### config.mk
export PLATFORM = asap7
export DESIGN_NAME = pixel_fb_writer
export DESIGN_NICKNAME = d
export VERILOG_FILES = /design/src/rtl/pixel_fb_writer.sv
export SDC_FILE = /design/constraint.sdc
export NUM_CORES = 1
export LEC_CHECK = 0
export ABC_AREA = 1
export BUFFER_PORTS_ARGS = -buffer_cell BUFx3_ASAP7_75t_R
export CAP_MARGIN = 0
export CORE_UTILIZATION = 56
export CORNER = TC
export CTS_BUF_LIST = BUFx2_ASAP7_75t_R BUFx4_ASAP7_75t_R BUFx8_ASAP7_75t_R
export CTS_CLUSTER_DIAMETER = 5
export DETAILED_ROUTE_END_ITERATION = 8
export PLACE_DENSITY = 0.8
export SETUP_SLACK_MARGIN = 50.0
export SLEW_MARGIN = 20
export SYNTH_ARGS = -nofsm -noshare
export SYNTH_HDL_FRONTEND = slang
export SYNTH_SLANG_ARGS = --single-unit
### constraint.sdc
# times in ps, capacitances in fF
create_clock -name clk -period 390 [get_ports clk]
set_clock_uncertainty 15 [all_clocks]
set_input_delay 78 -clock clk [delete_from_list [all_inputs] [get_ports clk]]
set_output_delay 78 -clock clk [all_outputs]
set_load 2 [all_outputs]
### src/rtl/pixel_fb_writer.sv
// Pixel framebuffer writer: range-checks plot requests, buffers them in a 4-deep FIFO
// and drains one write per granted cycle. Optional clip counter under PIXEL_CLIP_COUNT_EN.
module pixel_fb_writer (
  input  logic        clk,
  input  logic        rst_n,
  input  logic [7:0]  in_x,
  input  logic [6:0]  in_y,
  input  logic [2:0]  in_colour,
  input  logic        in_plot,
  output logic        in_ready,
  input  logic        mem_grant,
  output logic [14:0] mem_addr,
  output logic [2:0]  mem_data,
  output logic        mem_we,
  input  logic        overflow_clr,
  output logic        overflow,
  output logic        busy
`ifdef PIXEL_CLIP_COUNT_EN
  ,
  output logic [15:0] clip_count
`endif
);

  localparam int DEPTH = 4;

  logic [17:0] fifo_mem [DEPTH];
  logic [1:0]  wr_ptr;
  logic [1:0]  rd_ptr;
  logic [2:0]  count;
  logic [2:0]  count_next;

  logic        in_range;
  logic        full;
  logic        push;
  logic        pop;
  logic        drop;
  logic [14:0] y_ext;
  logic [14:0] push_addr;

  // row*160 built as row*128 + row*32 to avoid a multiplier
  assign y_ext     = {8'd0, in_y};
  assign push_addr = (y_ext << 7) + (y_ext << 5) + {7'd0, in_x};

  assign in_range = (in_x < 8'd160) && (in_y < 7'd120);
  assign full     = (count == 3'd4);
  assign push     = in_plot && in_range && !full;
  assign drop     = in_plot && in_range && full;
  assign pop      = (count != 3'd0) && mem_grant;

  assign in_ready = !full;
  assign busy     = (count != 3'd0) || mem_we;

  always_comb begin
    count_next = count;
    if (push && !pop) begin
      count_next = count + 3'd1;
    end else if (pop && !push) begin
      count_next = count - 3'd1;
    end
  end

  always_ff @(posedge clk) begin
    if (push) begin
      fifo_mem[wr_ptr] <= {push_addr, in_colour};
    end
  end

  always_ff @(posedge clk or negedge rst_n) begin
    if (!rst_n) begin
      wr_ptr <= 2'd0;
      rd_ptr <= 2'd0;
      count  <= 3'd0;
    end else begin
      count <= count_next;
      if (push) begin
        wr_ptr <= wr_ptr + 2'd1;
      end
      if (pop) begin
        rd_ptr <= rd_ptr + 2'd1;
      end
    end
  end

  // Write port registers hold their last values while idle
  always_ff @(posedge clk or negedge rst_n) begin
    if (!rst_n) begin
      mem_we   <= 1'b0;
      mem_addr <= 15'd0;
      mem_data <= 3'd0;
    end else begin
      mem_we <= pop;
      if (pop) begin
        mem_addr <= fifo_mem[rd_ptr][17:3];
        mem_data <= fifo_mem[rd_ptr][2:0];
      end
    end
  end

  // A drop at the same edge as a clear keeps the flag set
  always_ff @(posedge clk or negedge rst_n) begin
    if (!rst_n) begin
      overflow <= 1'b0;
    end else if (drop) begin
      overflow <= 1'b1;
    end else if (overflow_clr) begin
      overflow <= 1'b0;
    end
  end

`ifdef PIXEL_CLIP_COUNT_EN
  always_ff @(posedge clk or negedge rst_n) begin
    if (!rst_n) begin
      clip_count <= 16'd0;
    end else if (overflow_clr) begin
      clip_count <= 16'd0;
    end else if (in_plot && !in_range && (clip_count != 16'hFFFF)) begin
      clip_count <= clip_count + 16'd1;
    end
  end
`endif

endmodule
# Yosys cells after proc, flatten, opt, wreduce, memory -nomap -nowiden
# Memories as Yosys holds them, arrays and structs flattened. A register that Yosys moved wholly into a read port is not among the register bits.
# Cells that the tools add are included.
[totals]
reg_bits = 9
ramBits = 72
inputBits = 23
elab_cells = 36
memories = 1
[memory_table]
columns = ["memory", "words", "word_bits", "rd", "rd_clocked_by_memory_dff", "write_ports", "line", "rtl"]
rows = [
  ["fifo_mem", 4, 18, 1, 1, 1, "26", "logic [17:0] fifo_mem [DEPTH];"],
]
[classes]
addsub = 6
magnitude_cmp = 2
n_eq_ne = 1
n_mux = 6
n_reduce_logical = 15
[op_table]
columns = ["cell", "count"]
rows = [
  ["$add A14 B12 Y15", 1],
  ["$add A15 B8 Y15", 1],
  ["$lt A8 B8 Y1 const B", 1],
  ["$logic_and A1 B1 Y1", 7],
  ["$lt A7 B7 Y1 const B", 1],
  ["$mux W3", 2],
  ["$add A2 B1 Y2 const B", 2],
  ["$logic_not A1 Y1", 4],
  ["$mux W1", 4],
  ["$reduce_bool A2 Y1", 2],
  ["$add A3 B1 Y3 const B", 1],
  ["$eq A3 B3 Y1 const B", 1],
  ["$reduce_bool A3 Y1", 1],
  ["$sub A3 B1 Y3 const B", 1],
  ["$logic_or A1 B1 Y1", 1],
]

# Longest topological paths before layout
# Gate-level depths: netlist (run 1).
[depth]
depth_word = 8
depth_mapped = 11

# Worst setup path before layout (run 1)
# OpenSTA, ideal clock, no wires.
[synth_path]
path_type = "input to register"
from = "in in_y[0]"
to = "mem fifo_mem[0][16]"
arrival_ps = 364.0
required_ps = 353.8
setup_slack_ps = -10.2
stages = 11
path_cell_list = "INVx1 FAx1 INVx1 NOR2x1 FAx1 AOI21x1 NAND2x1 NOR2x1 OAI21x1 NAND2x2 OAI21x1"
[synth_between]
elab_chain_len = 6
[synth_rtl]
columns = ["element", "line", "rtl"]
rows = [
  ["from (decl)", "7", "input logic [6:0] in_y,"],
  ["branches (longest 6 deep; another with $add A14 B12 Y15)", "-", ""],
  ["to (decl)", "26", ""],
]
# Several ways; the timed one is not identified.

# Worst setup path in the final report (run 1)
[layout_path]
from = "in in_y[2]"
to = "mem fifo_mem[0][16]"
# The elaborated chain is that of the path after synthesis.

==> impl_results.md, run 1 <==
- Status: finished clean
- First-pass GRT wire length: 2060 um
- Avg Vias per Cell: 6.70
- CP Launch Type: input pin
- Root Driver: BUFx4
- Most numerous cell in the Yosys netlist: AO21x1
- Synth Register Bits: around 100
- Final ANT Viol Nets: 0
- Fin nets: 647
- Mapped cell area: around 73 um^2
- CTS max path bufs: 2
- I/O pin count: between 40 and 50
- CP endpoint kind: flop
- TritonCTS clock tree: done
- Maximum fanout along the worst path: 4
- Multi-input logic area: roughly 36 um^2
- Crit path capture: fifo_mem[0][16]
- I/O Buffers: 44
- Synth top area cells: DFFHQNx1, DFFASRHQNx1, AO21x1, OAI21x1, AOI21x1
- CP cell instances: BUFx3 > INVx8 > FAx1 > INVx1 > NOR2x1 > FAx1 > AOI21x1 > NAND2x1 > NOR2x1 > OAI21x1 > NAND2x2 > OAI21x1
- Fill cell count: 655
- RSZ-0062 raised after global routing: true
- PD cells: 19100 nW/um^2
- Post-synth top area share: 28.8%
- Final Critical Period: 330 ps
- Worst slew pin tran: around 160 ps
- Finished Layout Cells: 708
- Ys Warns: 1
- Number of instances in the placed design: 687
- Ys async rst share: a little over a quarter
- Share of cells above drive strength 1: 24.1%
- Syn_area_per_cell: ~0.13 um^2
- Largest net degree at the start of global routing: 38
- Area grow syn2layout: 12.9%
- Max VDD drop: 5.44 mV
- Final Cycle Share: 84.6%
- Worst Hold Class: in2async
- Max Slew Vio Count: 0
- Routability cong.: 0.541
- Final Hold Fails: 0
- Reg-to-reg setup timing slack: approximately 64 ps
- Leading cell types by count after synthesis: AO21x1, DFFHQNx1, INVx1, OAI21x1, NAND2x1
- Sequential cell area fraction in the yosys report: approximately 43%
- Cell family with most CP delay: adder cells
- Worst R2R Path Depth: 8
- Chip height: around 13 um
- Slowest stage cell on the critical path: FAx1
- Yosys top cell by area: DFFHQNx1
- Routed WL: 1250 um
- Highest Clock Rate: 3030 MHz
- Worst Path Arrival: 366 ps
- Reg-to-reg startpoint: count[1]
- Number of CTS-inserted buffers: 9
- Final setup violation count: 0
- First-pass DRT Iterations: 3
- Site row count: between 40 and 50
- Total track usage: 8.92%
- Post-route DRC: 0
- CP Buf/Inv Count: 3
- FF-to-FF End: fifo_mem[1][1]
- Critical path class: in2reg
- Post-layout utilization of the core: 65.6%
- Htree depth: 3
- Post-synth top flop: DFFHQNx1
- Unique cell type count in the Yosys netlist: 30
- Via Count: ~4700
- Setup crit start: in_y[2]
- Critical Path Stages: 12
- Max incr delay on CP: 71 ps
- DIE AREA: 180 um^2
- Clock Pin Slew Worst Setup and Hold Paths: 33 ps
- Die W: 13.4 um
- Antenna Cells: 0
- GR Overflow Total: 0
- Initial Util: 58.1%
- Initial drt markers: 104
- Cells after Synth: 540
- Max_slew headroom: 49.1%
- Drt wl/cell: roughly 1.8 um
- Max cap viols: 0
- LEAKAGE: between 60 and 70 nW
- Core Area: between 100 and 150 um^2
- CP Data Required Time: 426 ps
- Clock insertion delay at the later pin of the skew report: 66 ps
- CTS sink cnt: 99
- Vias in the first global route: 4383
- HPWL after DPL: 905 um
- Storage cell area: ~31 um^2
==> cells by family after synthesis <==
kind of cell | after synthesis | synth area share [%]
buffers and inverters | 90 | 8.18
and+or+nand+nor | 117 | 15.1
AOI/OAI and AO/OA | 212 | 29.0
DFF | 99 | 42.8
adders and majority gates | 3 | 0.840
other | 1 | 0.0600
xor gates and xnor gates | 18 | 3.98
==> worst min path at each step <==
stage / slack, ps / startpoint / endpoint
after floorplan: 34 / fifo_mem[1][7] / fifo_mem[1][7]
after global placement: 35 / fifo_mem[1][7] / fifo_mem[1][7]
after detailed placement: 36 / fifo_mem[1][2] / fifo_mem[1][2]
after CTS: 11 / rst_n / mem_addr[5]
after global routing: 8 / rst_n / mem_addr[1]
final: 10 / rst_n / mem_addr[1]
==> layer usage <==
layer | track usage, % | wire length [um] | up-vias
M2 | 22.0 | 503 | 2574
M5 | 2.28 | 23 | 0
M4 | 2.34 | 129 | 23
M7 | 0 | 0 | -
M3 | 17.2 | 593 | 255
M1 | - | - | 1889
M6 | 0 | 0 | 0
==> cell usage in the layout (no fill, tap or decap), drive strengths merged <==
master and n:
DFFHQN 72, OAI21 50, TIEHI 27, OA21 14
OR2 2, NAND2 45, INV 65, AOI21 31
FA 3, DFFASRHQN 27, NAND3 3, AO32 1
AND2 12, AO21 116, AND3 6, NOR2 44
AND4 1, XNOR2 3, XOR2 15, BUF 82
CKINVDC 3, OR3 4
==> worst register-to-register path, stage by stage, from the launching register on <==
cell	delay, ps
DFFASRHQNx1	75
AND2x4	33
NAND2x2	18
AND4x1	46
NAND2x2	25
NOR2x2	30
BUFx10	41
NAND2x1	22
OAI21x1	10
==> cell type report <==
type | instances | share of cell area, %
flip-flops and latches | 99 | 37.9
repair buffers | 72 | 8.13
clock inverters | 6 | 1.45
clock buffers | 10 | 1.20
inverters | 62 | 3.63
multi-input cells | 350 | 43.3
well taps | 82 | 2.90
tie cells | 27 | 1.43
==> sequential cells by signal, summed over array words and instances (netlist names) <==
| register | count |
|---|---|
| mem_we | 1 |
| mem_data | 3 |
| fifo_mem | 72 |
| count | 3 |
| mem_addr | 15 |
| wr_ptr | 2 |
| rd_ptr | 2 |
| overflow | 1 |
==> power breakdown <==
part | switching, mW | internal, mW
logic | 0.381 | 0.370
registers | 0.0986 | 0.563
clock network | 0.107 | 0.0535
==> repair_timing <==
item,CTS,global route
resized for setup,0,0
pin swaps,1,7
hold endpoints to repair,11,0
endpoints found under the setup margin,1,27
setup buffers,0,4
hold buffers,1,0
==> stage by stage <==
stage / TNS (ps) / power (mW) / area, um^2 / setup slack [ps] / hold slack (ps)
after floorplan: -19.7 / 1.30 / 74.2 / -5.96 / 34.0
after global placement: -173 / 1.41 / 79.7 / -17.8 / 35.2
after detailed placement: -247 / 1.42 / 79.7 / -23.9 / 36.2
after CTS: 0 / 1.57 / 82.0 / 50.9 / 10.8
after global routing: 0 / 1.63 / 82.3 / 49.7 / 7.69
final: 0 / 1.57 / 82.3 / 60.1 / 10.1
No activity file was read; power rests on OpenSTA's default activity.
==> run 2: changes to the inputs <==
Clock period 390 ps to 270 ps, I/O delays scaled along.
==> run 2 against run 1 <==
Net effect:
- the flow now finishes with violations (negative setup slack)
- utilization is 12 points higher
- clock power grew 48%
- critical path type is now reg2reg
- global-route usage rose by 1.3 points
==> impl_results.md, run 2 (synthesis gave the netlist of run 1 again) <==
- HPWL after DPL: 992 um (+9.6%)
- Avg Vias per Cell: 6.52 (-2.7%)
- CP Data Required Time: 310 ps (-116 ps)
- Worst hold slack: 6.92 ps (-3.23 ps)
- Routed WL: 1510 um (+21%)
- RSZ-0062 raised after global routing: true
- DIE AREA: 180 um^2 (unchanged)
- Post-layout utilization of the core: 77.9% (+12 points)
- Root Driver: BUFx4
- CTS sink cnt: 99 (unchanged)
- Clock insertion delay at the later pin of the skew report: 66 ps (about the same)
- TritonCTS clock tree: done
- Max cap viols: 0 (unchanged)
- Drt wl/cell: 1.83 um (+3.8%)
- Post-route DRC: 0 (unchanged)
- Failing checks: negative setup slack
- CP Buf/Inv Count: 4 (+1)
- Initial drt markers: 63 (-39%)
- Largest Register: fifo_mem
- CP endpoint kind: flop
- PD cells: 26800 nW/um^2 (+40%)
- Slowest stage cell on the critical path: DFFASRHQNx1
- Worst Path Arrival: 340 ps (-26 ps)
- CTS max path bufs: 2 (unchanged)
- Worst slew pin tran: 119 ps (-43.5 ps)
- LEAKAGE: 86.6 nW (+41%)
- Area grow syn2layout: 34.2%
- Status: finished with violations
- Maximum fanout along the worst path: 6 (+2)
- Setup ws final: -30.2 ps (-90.3 ps)
- WL M2: 521 um (+3.6%)
- Highest Clock Rate: 3330 MHz
- I/O pin count: 45 (unchanged)
- Max VDD drop: 9.51 mV (+75%)
- Hold Crit Start: in_x[4]
- Initial Util: 58.1% (unchanged)
- Total track usage: 10.2% (+1.3 points)
- Share of cells above drive strength 1: 43.9% (+20 points)
- Final Critical Period: 300 ps
- Reg-to-reg startpoint: count[0]
- Worst Hold Class: in2reg
- Largest net degree at the start of global routing: 38 (unchanged)
- Reg-to-reg setup timing slack: -30 ps (-94 ps)
- Final Hold Fails: 0 (unchanged)
- Die W: 13.4 um (unchanged)
- Max_slew headroom: 62.7% (+14 points)
- Worst Hold End: fifo_mem[1][7]
- Pre-CTS worst setup slack: -115 ps (-91.4 ps)
- WL M4: 150 um (+16%)
- Max incr delay on CP: 68 ps (-2 ps)
- Critical path class: reg2reg
- First-pass DRT Iterations: 3 (unchanged)
- Cell family with most CP delay: simple AND/OR/NAND/NOR gates
- Final ANT Viol Nets: 0 (unchanged)
- Final Cycle Share: 111%
- Worst R2R Path Depth: 10 (+2)
- Max Slew Vio Count: 0 (unchanged)
- Final Instance Area: 97.8 um^2 (+19%)
- Vias in the first global route: 5048 (+15%)
- Fin nets: 762 (+18%)
- Htree depth: 3 (unchanged)
- First-pass GRT wire length: 2370 um (+15%)
- Via Count: 5363 (+13%)
- Top Registers: fifo_mem x72, mem_addr x15
- Commonest non-fill, non-tap cell in the layout: BUFx3
- CP Launch Type: flop
- Core Area: 126 um^2 (unchanged)
- Antenna Cells: 0 (unchanged)
- DP Area: 85.8 um^2 (+7.6%)
- Routed wl M3: 811 um (+37%)
- Tot Pwr: 2.63 mW (+67%)
- Worst hold path cell count: 4
- Chip height: 13.4 um (unchanged)
- Max reg flops: 72 (unchanged)
- Number of CTS-inserted buffers: 9 (unchanged)
- Site row count: 41 (unchanged)
- Clock Pin Slew Worst Setup and Hold Paths: 31 ps (-2 ps)
- Critical Path Most Common Cell: BUFx6f
- Fill cell count: 513 (-22%)
- GR Overflow Total: 0 (unchanged)
- FF-to-FF End: fifo_mem[0][4]
- Final setup violation count: 98 (+98)
- CP cell instances: AND2x4 > BUFx4f > NAND2x2 > BUFx6f > BUFx6f > NAND2x2 > NOR2x2 > BUFx6f > NOR2x1 > AO21x1
- Most frequent cells in the layout: BUFx3, AO21x1, DFFHQNx1
- I/O Buffers: 44 (unchanged)
- Routability cong.: 0.519 (-4.1%)
[run 2: report_power, final]
part,leakage [nW],internal [mW],switching [mW]
logic,63.5,0.756,0.666
clock network,1.92,0.0863,0.152
registers,21.2,0.814,0.152
total,86.6,1.66,0.970
[run 2: worst reg2reg max path: stages (launching register included)]
cell and delay [ps]:
DFFASRHQNx1 68, AND2x4 26, BUFx4f 18, NAND2x2 9
BUFx6f 18, BUFx6f 16, NAND2x2 25, NOR2x2 30
BUFx6f 33, NOR2x1 13, AO21x1 17
[run 2: what timing repair did]
item                                    4_1_cts  5_1_grt
endpoints found under the setup margin      119      120
setup buffers                                34       22
hold buffers                                 12        0
hold endpoints to repair                     59        0
pin swaps                                    36       17
cloned                                        7        1
gates resized for setup                      57       26
[run 2: per-layer routing]
metal / track usage [%] / vias to the layer above / share of wire (%)
M1: - / 2118 / -
M2: 23.4 / 2934 / 35
M3: 21.7 / 288 / 54
M4: 2.36 / 23 / 9.9
M5: 2.19 / 0 / 1.6
M6: 0 / 0 / 0
M7: 0 / - / 0
[run 2: layout make-up]
type                       instances  area [um^2]  share of cell area (%)
sequential                        99         31.2                    31.9
multi-input combinational        350         38.7                    39.6
clock inverter                     5        0.452                   0.462
clock buffer                      11         1.17                    1.19
inverter                          62         3.22                    3.29
tap                               82         2.39                    2.44
tie                               27         1.18                    1.21
timing repair buffer             187         19.5                    19.9
[run 2: through the flow]
step	std cells	setup TNS [ps]
3_5_place_dp	731	-3239
4_1_cts	800	-1589
6_report	823	-2073
5_1_grt	823	-2902
3_3_place_gp	731	-3027
2_1_floorplan	566	-2113
[run 2: worst max-delay path by stage]
| stage | from | end | cells after the start |
|---|---|---|---|
| floorplan | in_y[2] | fifo_mem[0][16] | 11 |
| global placement | in_y[2] | fifo_mem[0][16] | 12 |
| detailed placement | in_y[2] | fifo_mem[0][16] | 12 |
| CTS | count[0] | busy | 5 |
| global route | in_y[2] | fifo_mem[0][16] | 12 |
| finish | count[0] | fifo_mem[0][4] | 10 |
==> run 3: changes to the inputs <==
==> constraint.sdc (replaced) <==
# times in ps, capacitances in fF
create_clock -name clk -period 270 [get_ports clk]
set_clock_uncertainty 15 [all_clocks]
set_input_delay 13.5 -clock clk [delete_from_list [all_inputs] [get_ports clk]]
set_output_delay 13.5 -clock clk [all_outputs]
set_load 2 [all_outputs]
==> run 3 against run 2 <==
Net effect:
- utilization is 0.88 points lower
- via count increased by 1.5%
- the flow still finishes with violations (negative setup slack)
- global-route usage up 0.57 points
- sequential power fell by 0.5%
- combinational power is 3% lower
- count of clock-buffer cells in the layout decreased by 1
- die area stayed put
- sequential cell count unchanged
- sequential share of layout area grew 0.37 points
- register-to-register slack better by 23 ps
==> impl_results.md, run 3 (synthesis gave the netlist of run 1 again) <==
- Worst hold slack: 4.03 ps (-2.89 ps)
- Highest Clock Rate: 3600 MHz (+8.1%)
- Final Instance Area: 96.7 um^2 (-1.1%)
- Max VDD drop: 9.36 mV (-1.6%)
- CP Launch Type: flop
- Site row count: 41 (unchanged)
- CP cell instances: AND2x4 > NAND2x2 > AND4x2 > NAND2x2 > NOR2x2 > BUFx12f > BUFx12f > AOI21x1
- Vias in the first global route: 5097 (+0.97%)
- Htree depth: 3 (unchanged)
- Clock insertion delay at the later pin of the skew report: 66 ps (about the same)
- Max incr delay on CP: 69 ps (about the same)
- Top Registers: fifo_mem x72, mem_addr x15
- Clock Pin Slew Worst Setup and Hold Paths: 32 ps (about the same)
- Setup ws final: -7.61 ps (+22.6 ps)
- Routed WL: 1580 um (+4.4%)
- Cell family with most CP delay: simple AND/OR/NAND/NOR gates
- Pint: 1.61 mW (-2.8%)
- Hold Crit Start: in_x[1]
- GR Overflow Total: 0 (unchanged)
- Worst slew pin tran: 126 ps (+6.82 ps)
- DP Area: 84.3 um^2 (-1.8%)
- Post-route DRC: 0 (unchanged)
- Most frequent cells in the layout: AO21x1, BUFx3, DFFHQNx1
- CP Data Required Time: 316 ps (+6 ps)
- HPWL after DPL: 987 um (-0.57%)
- Final Critical Period: 278 ps (-22.6 ps)
- CP Buf/Inv Count: 2 (-2)
- CTS sink cnt: 99 (unchanged)
- Routability cong.: 0.526 (+1.3%)
- Status: finished with violations
- I/O Buffers: 44 (unchanged)
- Setup crit start: count[0]
- Initial Util: 58.1% (unchanged)
- Share of cells above drive strength 1: 41.6% (-2.3 points)
- Tot Pwr: 2.57 mW (-2.1%)
- Maximum fanout along the worst path: 12 (+6)
- Worst Hold Class: in2reg
- Initial drt markers: 85 (+35%)
- Max cap viols: 0 (unchanged)
- Reg-to-reg startpoint: count[0]
- Comb power frac: 53.8% (-0.3 points)
- Antenna Cells: 0 (unchanged)
- Failing checks: negative setup slack
- First-pass GRT wire length: 2480 um (+4.4%)
- Total track usage: 10.8% (+0.57 points)
- Chip height: 13.4 um (unchanged)
- Post-layout utilization of the core: 77.0% (-0.88 points)
- Largest Register: fifo_mem
- CTS max path bufs: 2 (unchanged)
- Avg Vias per Cell: 6.65 (+2.1%)
- Die W: 13.4 um (unchanged)
- I/O pin count: 45 (unchanged)
- PD cells: 26600 nW/um^2 (-1.0%)
- Final ANT Viol Nets: 0 (unchanged)
- Area grow syn2layout: 32.7%
- TritonCTS clock tree: done
- CP endpoint kind: flop
- Worst Path Arrival: 324 ps (-16 ps)
- Final setup violation count: 35 (-64%)
- DIE AREA: 180 um^2 (unchanged)
- Critical path class: reg2reg
- LEAKAGE: 84.2 nW (-2.7%)
- Max_slew headroom: 60.5% (-2.1 points)
- Max Slew Vio Count: 0 (unchanged)
- First-pass DRT Iterations: 3 (unchanged)
- RSZ-0062 raised after global routing: true
- Number of CTS-inserted buffers: 9 (unchanged)
- Drt wl/cell: 1.93 um (+5.1%)
- Via Count: 5441 (+1.5%)
- Largest net degree at the start of global routing: 38 (unchanged)
- Slowest stage cell on the critical path: DFFASRHQNx1
- Flop pwr share: 37.4% (+0.6 points)
- Commonest non-fill, non-tap cell in the layout: AO21x1
- Root Driver: BUFx4
- Final Cycle Share: 103% (-8.4 points)
- Core Area: 126 um^2 (unchanged)
- Clk network pwr share: 8.8% (-0.3 points)
- Max reg flops: 72 (unchanged)
- Psw: 960 uW (-1.0%)
- Fin nets: 757 (-0.66%)
- Sw frac: 37.4% (+0.43 points)
- Final Hold Fails: 0 (unchanged)
-- run 3: cell type report --
| type | instances | area [um^2] |
|---|---|---|
| inverter | 62 | 3.31 |
| multi-input combinational | 350 | 38.0 |
| fill | 500 | 28.8 |
| tap | 82 | 2.39 |
| sequential | 99 | 31.2 |
| clock buffer | 10 | 0.991 |
| tie | 27 | 1.18 |
| clock inverter | 6 | 0.525 |
| timing repair buffer | 180 | 18.9 |
| timing repair inverter | 2 | 0.160 |
-- run 3: power by group through the flow --
stage | logic (mW) | registers, mW | clock network [mW]
floorplan | 0.967 | 0.957 | 0
global placement | 1.14 | 0.969 | 0
detailed placement | 1.16 | 0.975 | 0
CTS | 1.32 | 0.955 | 0.226
global route | 1.44 | 0.974 | 0.238
finish | 1.38 | 0.961 | 0.227
-- run 3: per-layer routing --
| layer | global-route usage (%) | vias to the layer above | wire, um | part of all wire, % |
|---|---|---|---|---|
| M3 | 23.0 | 325 | 815 | 52 |
| M6 | 0 | 0 | 0 | 0 |
| M7 | 0 | - | 0 | 0 |
| M2 | 24.5 | 2975 | 551 | 35 |
| M5 | 3.12 | 0 | 44 | 2.8 |
| M4 | 1.98 | 33 | 165 | 10 |
| M1 | - | 2108 | - | - |
-- run 3: through the flow --
| step | cells | TNS [ps] | setup WS (ps) |
|---|---|---|---|
| floorplan | 566 | -1165 | -61.5 |
| global placement | 715 | -1107 | -61.7 |
| detailed placement | 715 | -1266 | -69.2 |
| CTS | 803 | -87.8 | -7.18 |
| global route | 818 | -428 | -14.1 |
| finish | 818 | -170 | -7.61 |
-- run 3: path summary, 6_finish.rpt --
path / to / slack (ps) / depth (start not counted)
min in group asynchronous: wr_ptr[0] / 5 / 5
worst min-delay path: fifo_mem[1][4] / 4 / 6
worst min register to register: fifo_mem[3][8] / 34 / 1
worst max register to register: fifo_mem[3][13] / -8 / 8
max in group asynchronous: rd_ptr[0] / 199 / 5
worst max-delay path: fifo_mem[3][13] / -8 / 8
-- run 3: worst register-to-register path: cells and delay by family (launching register included) --
family,cells,stage delay [ps]
AO/OA/AOI/OAI,1,11
buffers and inverters,2,51
flip-flops,1,69
AND/OR/NAND/NOR,5,127
-- run 3: what timing repair did --
action / 4_1_cts / 5_1_grt
resized for setup: 65 / 17
pin swaps: 21 / 9
endpoints found under the hold margin: 84 / 0
setup buffers: 20 / 13
endpoints found under the setup margin: 100 / 100
hold buffers: 42 / 0
cloned: 10 / 2
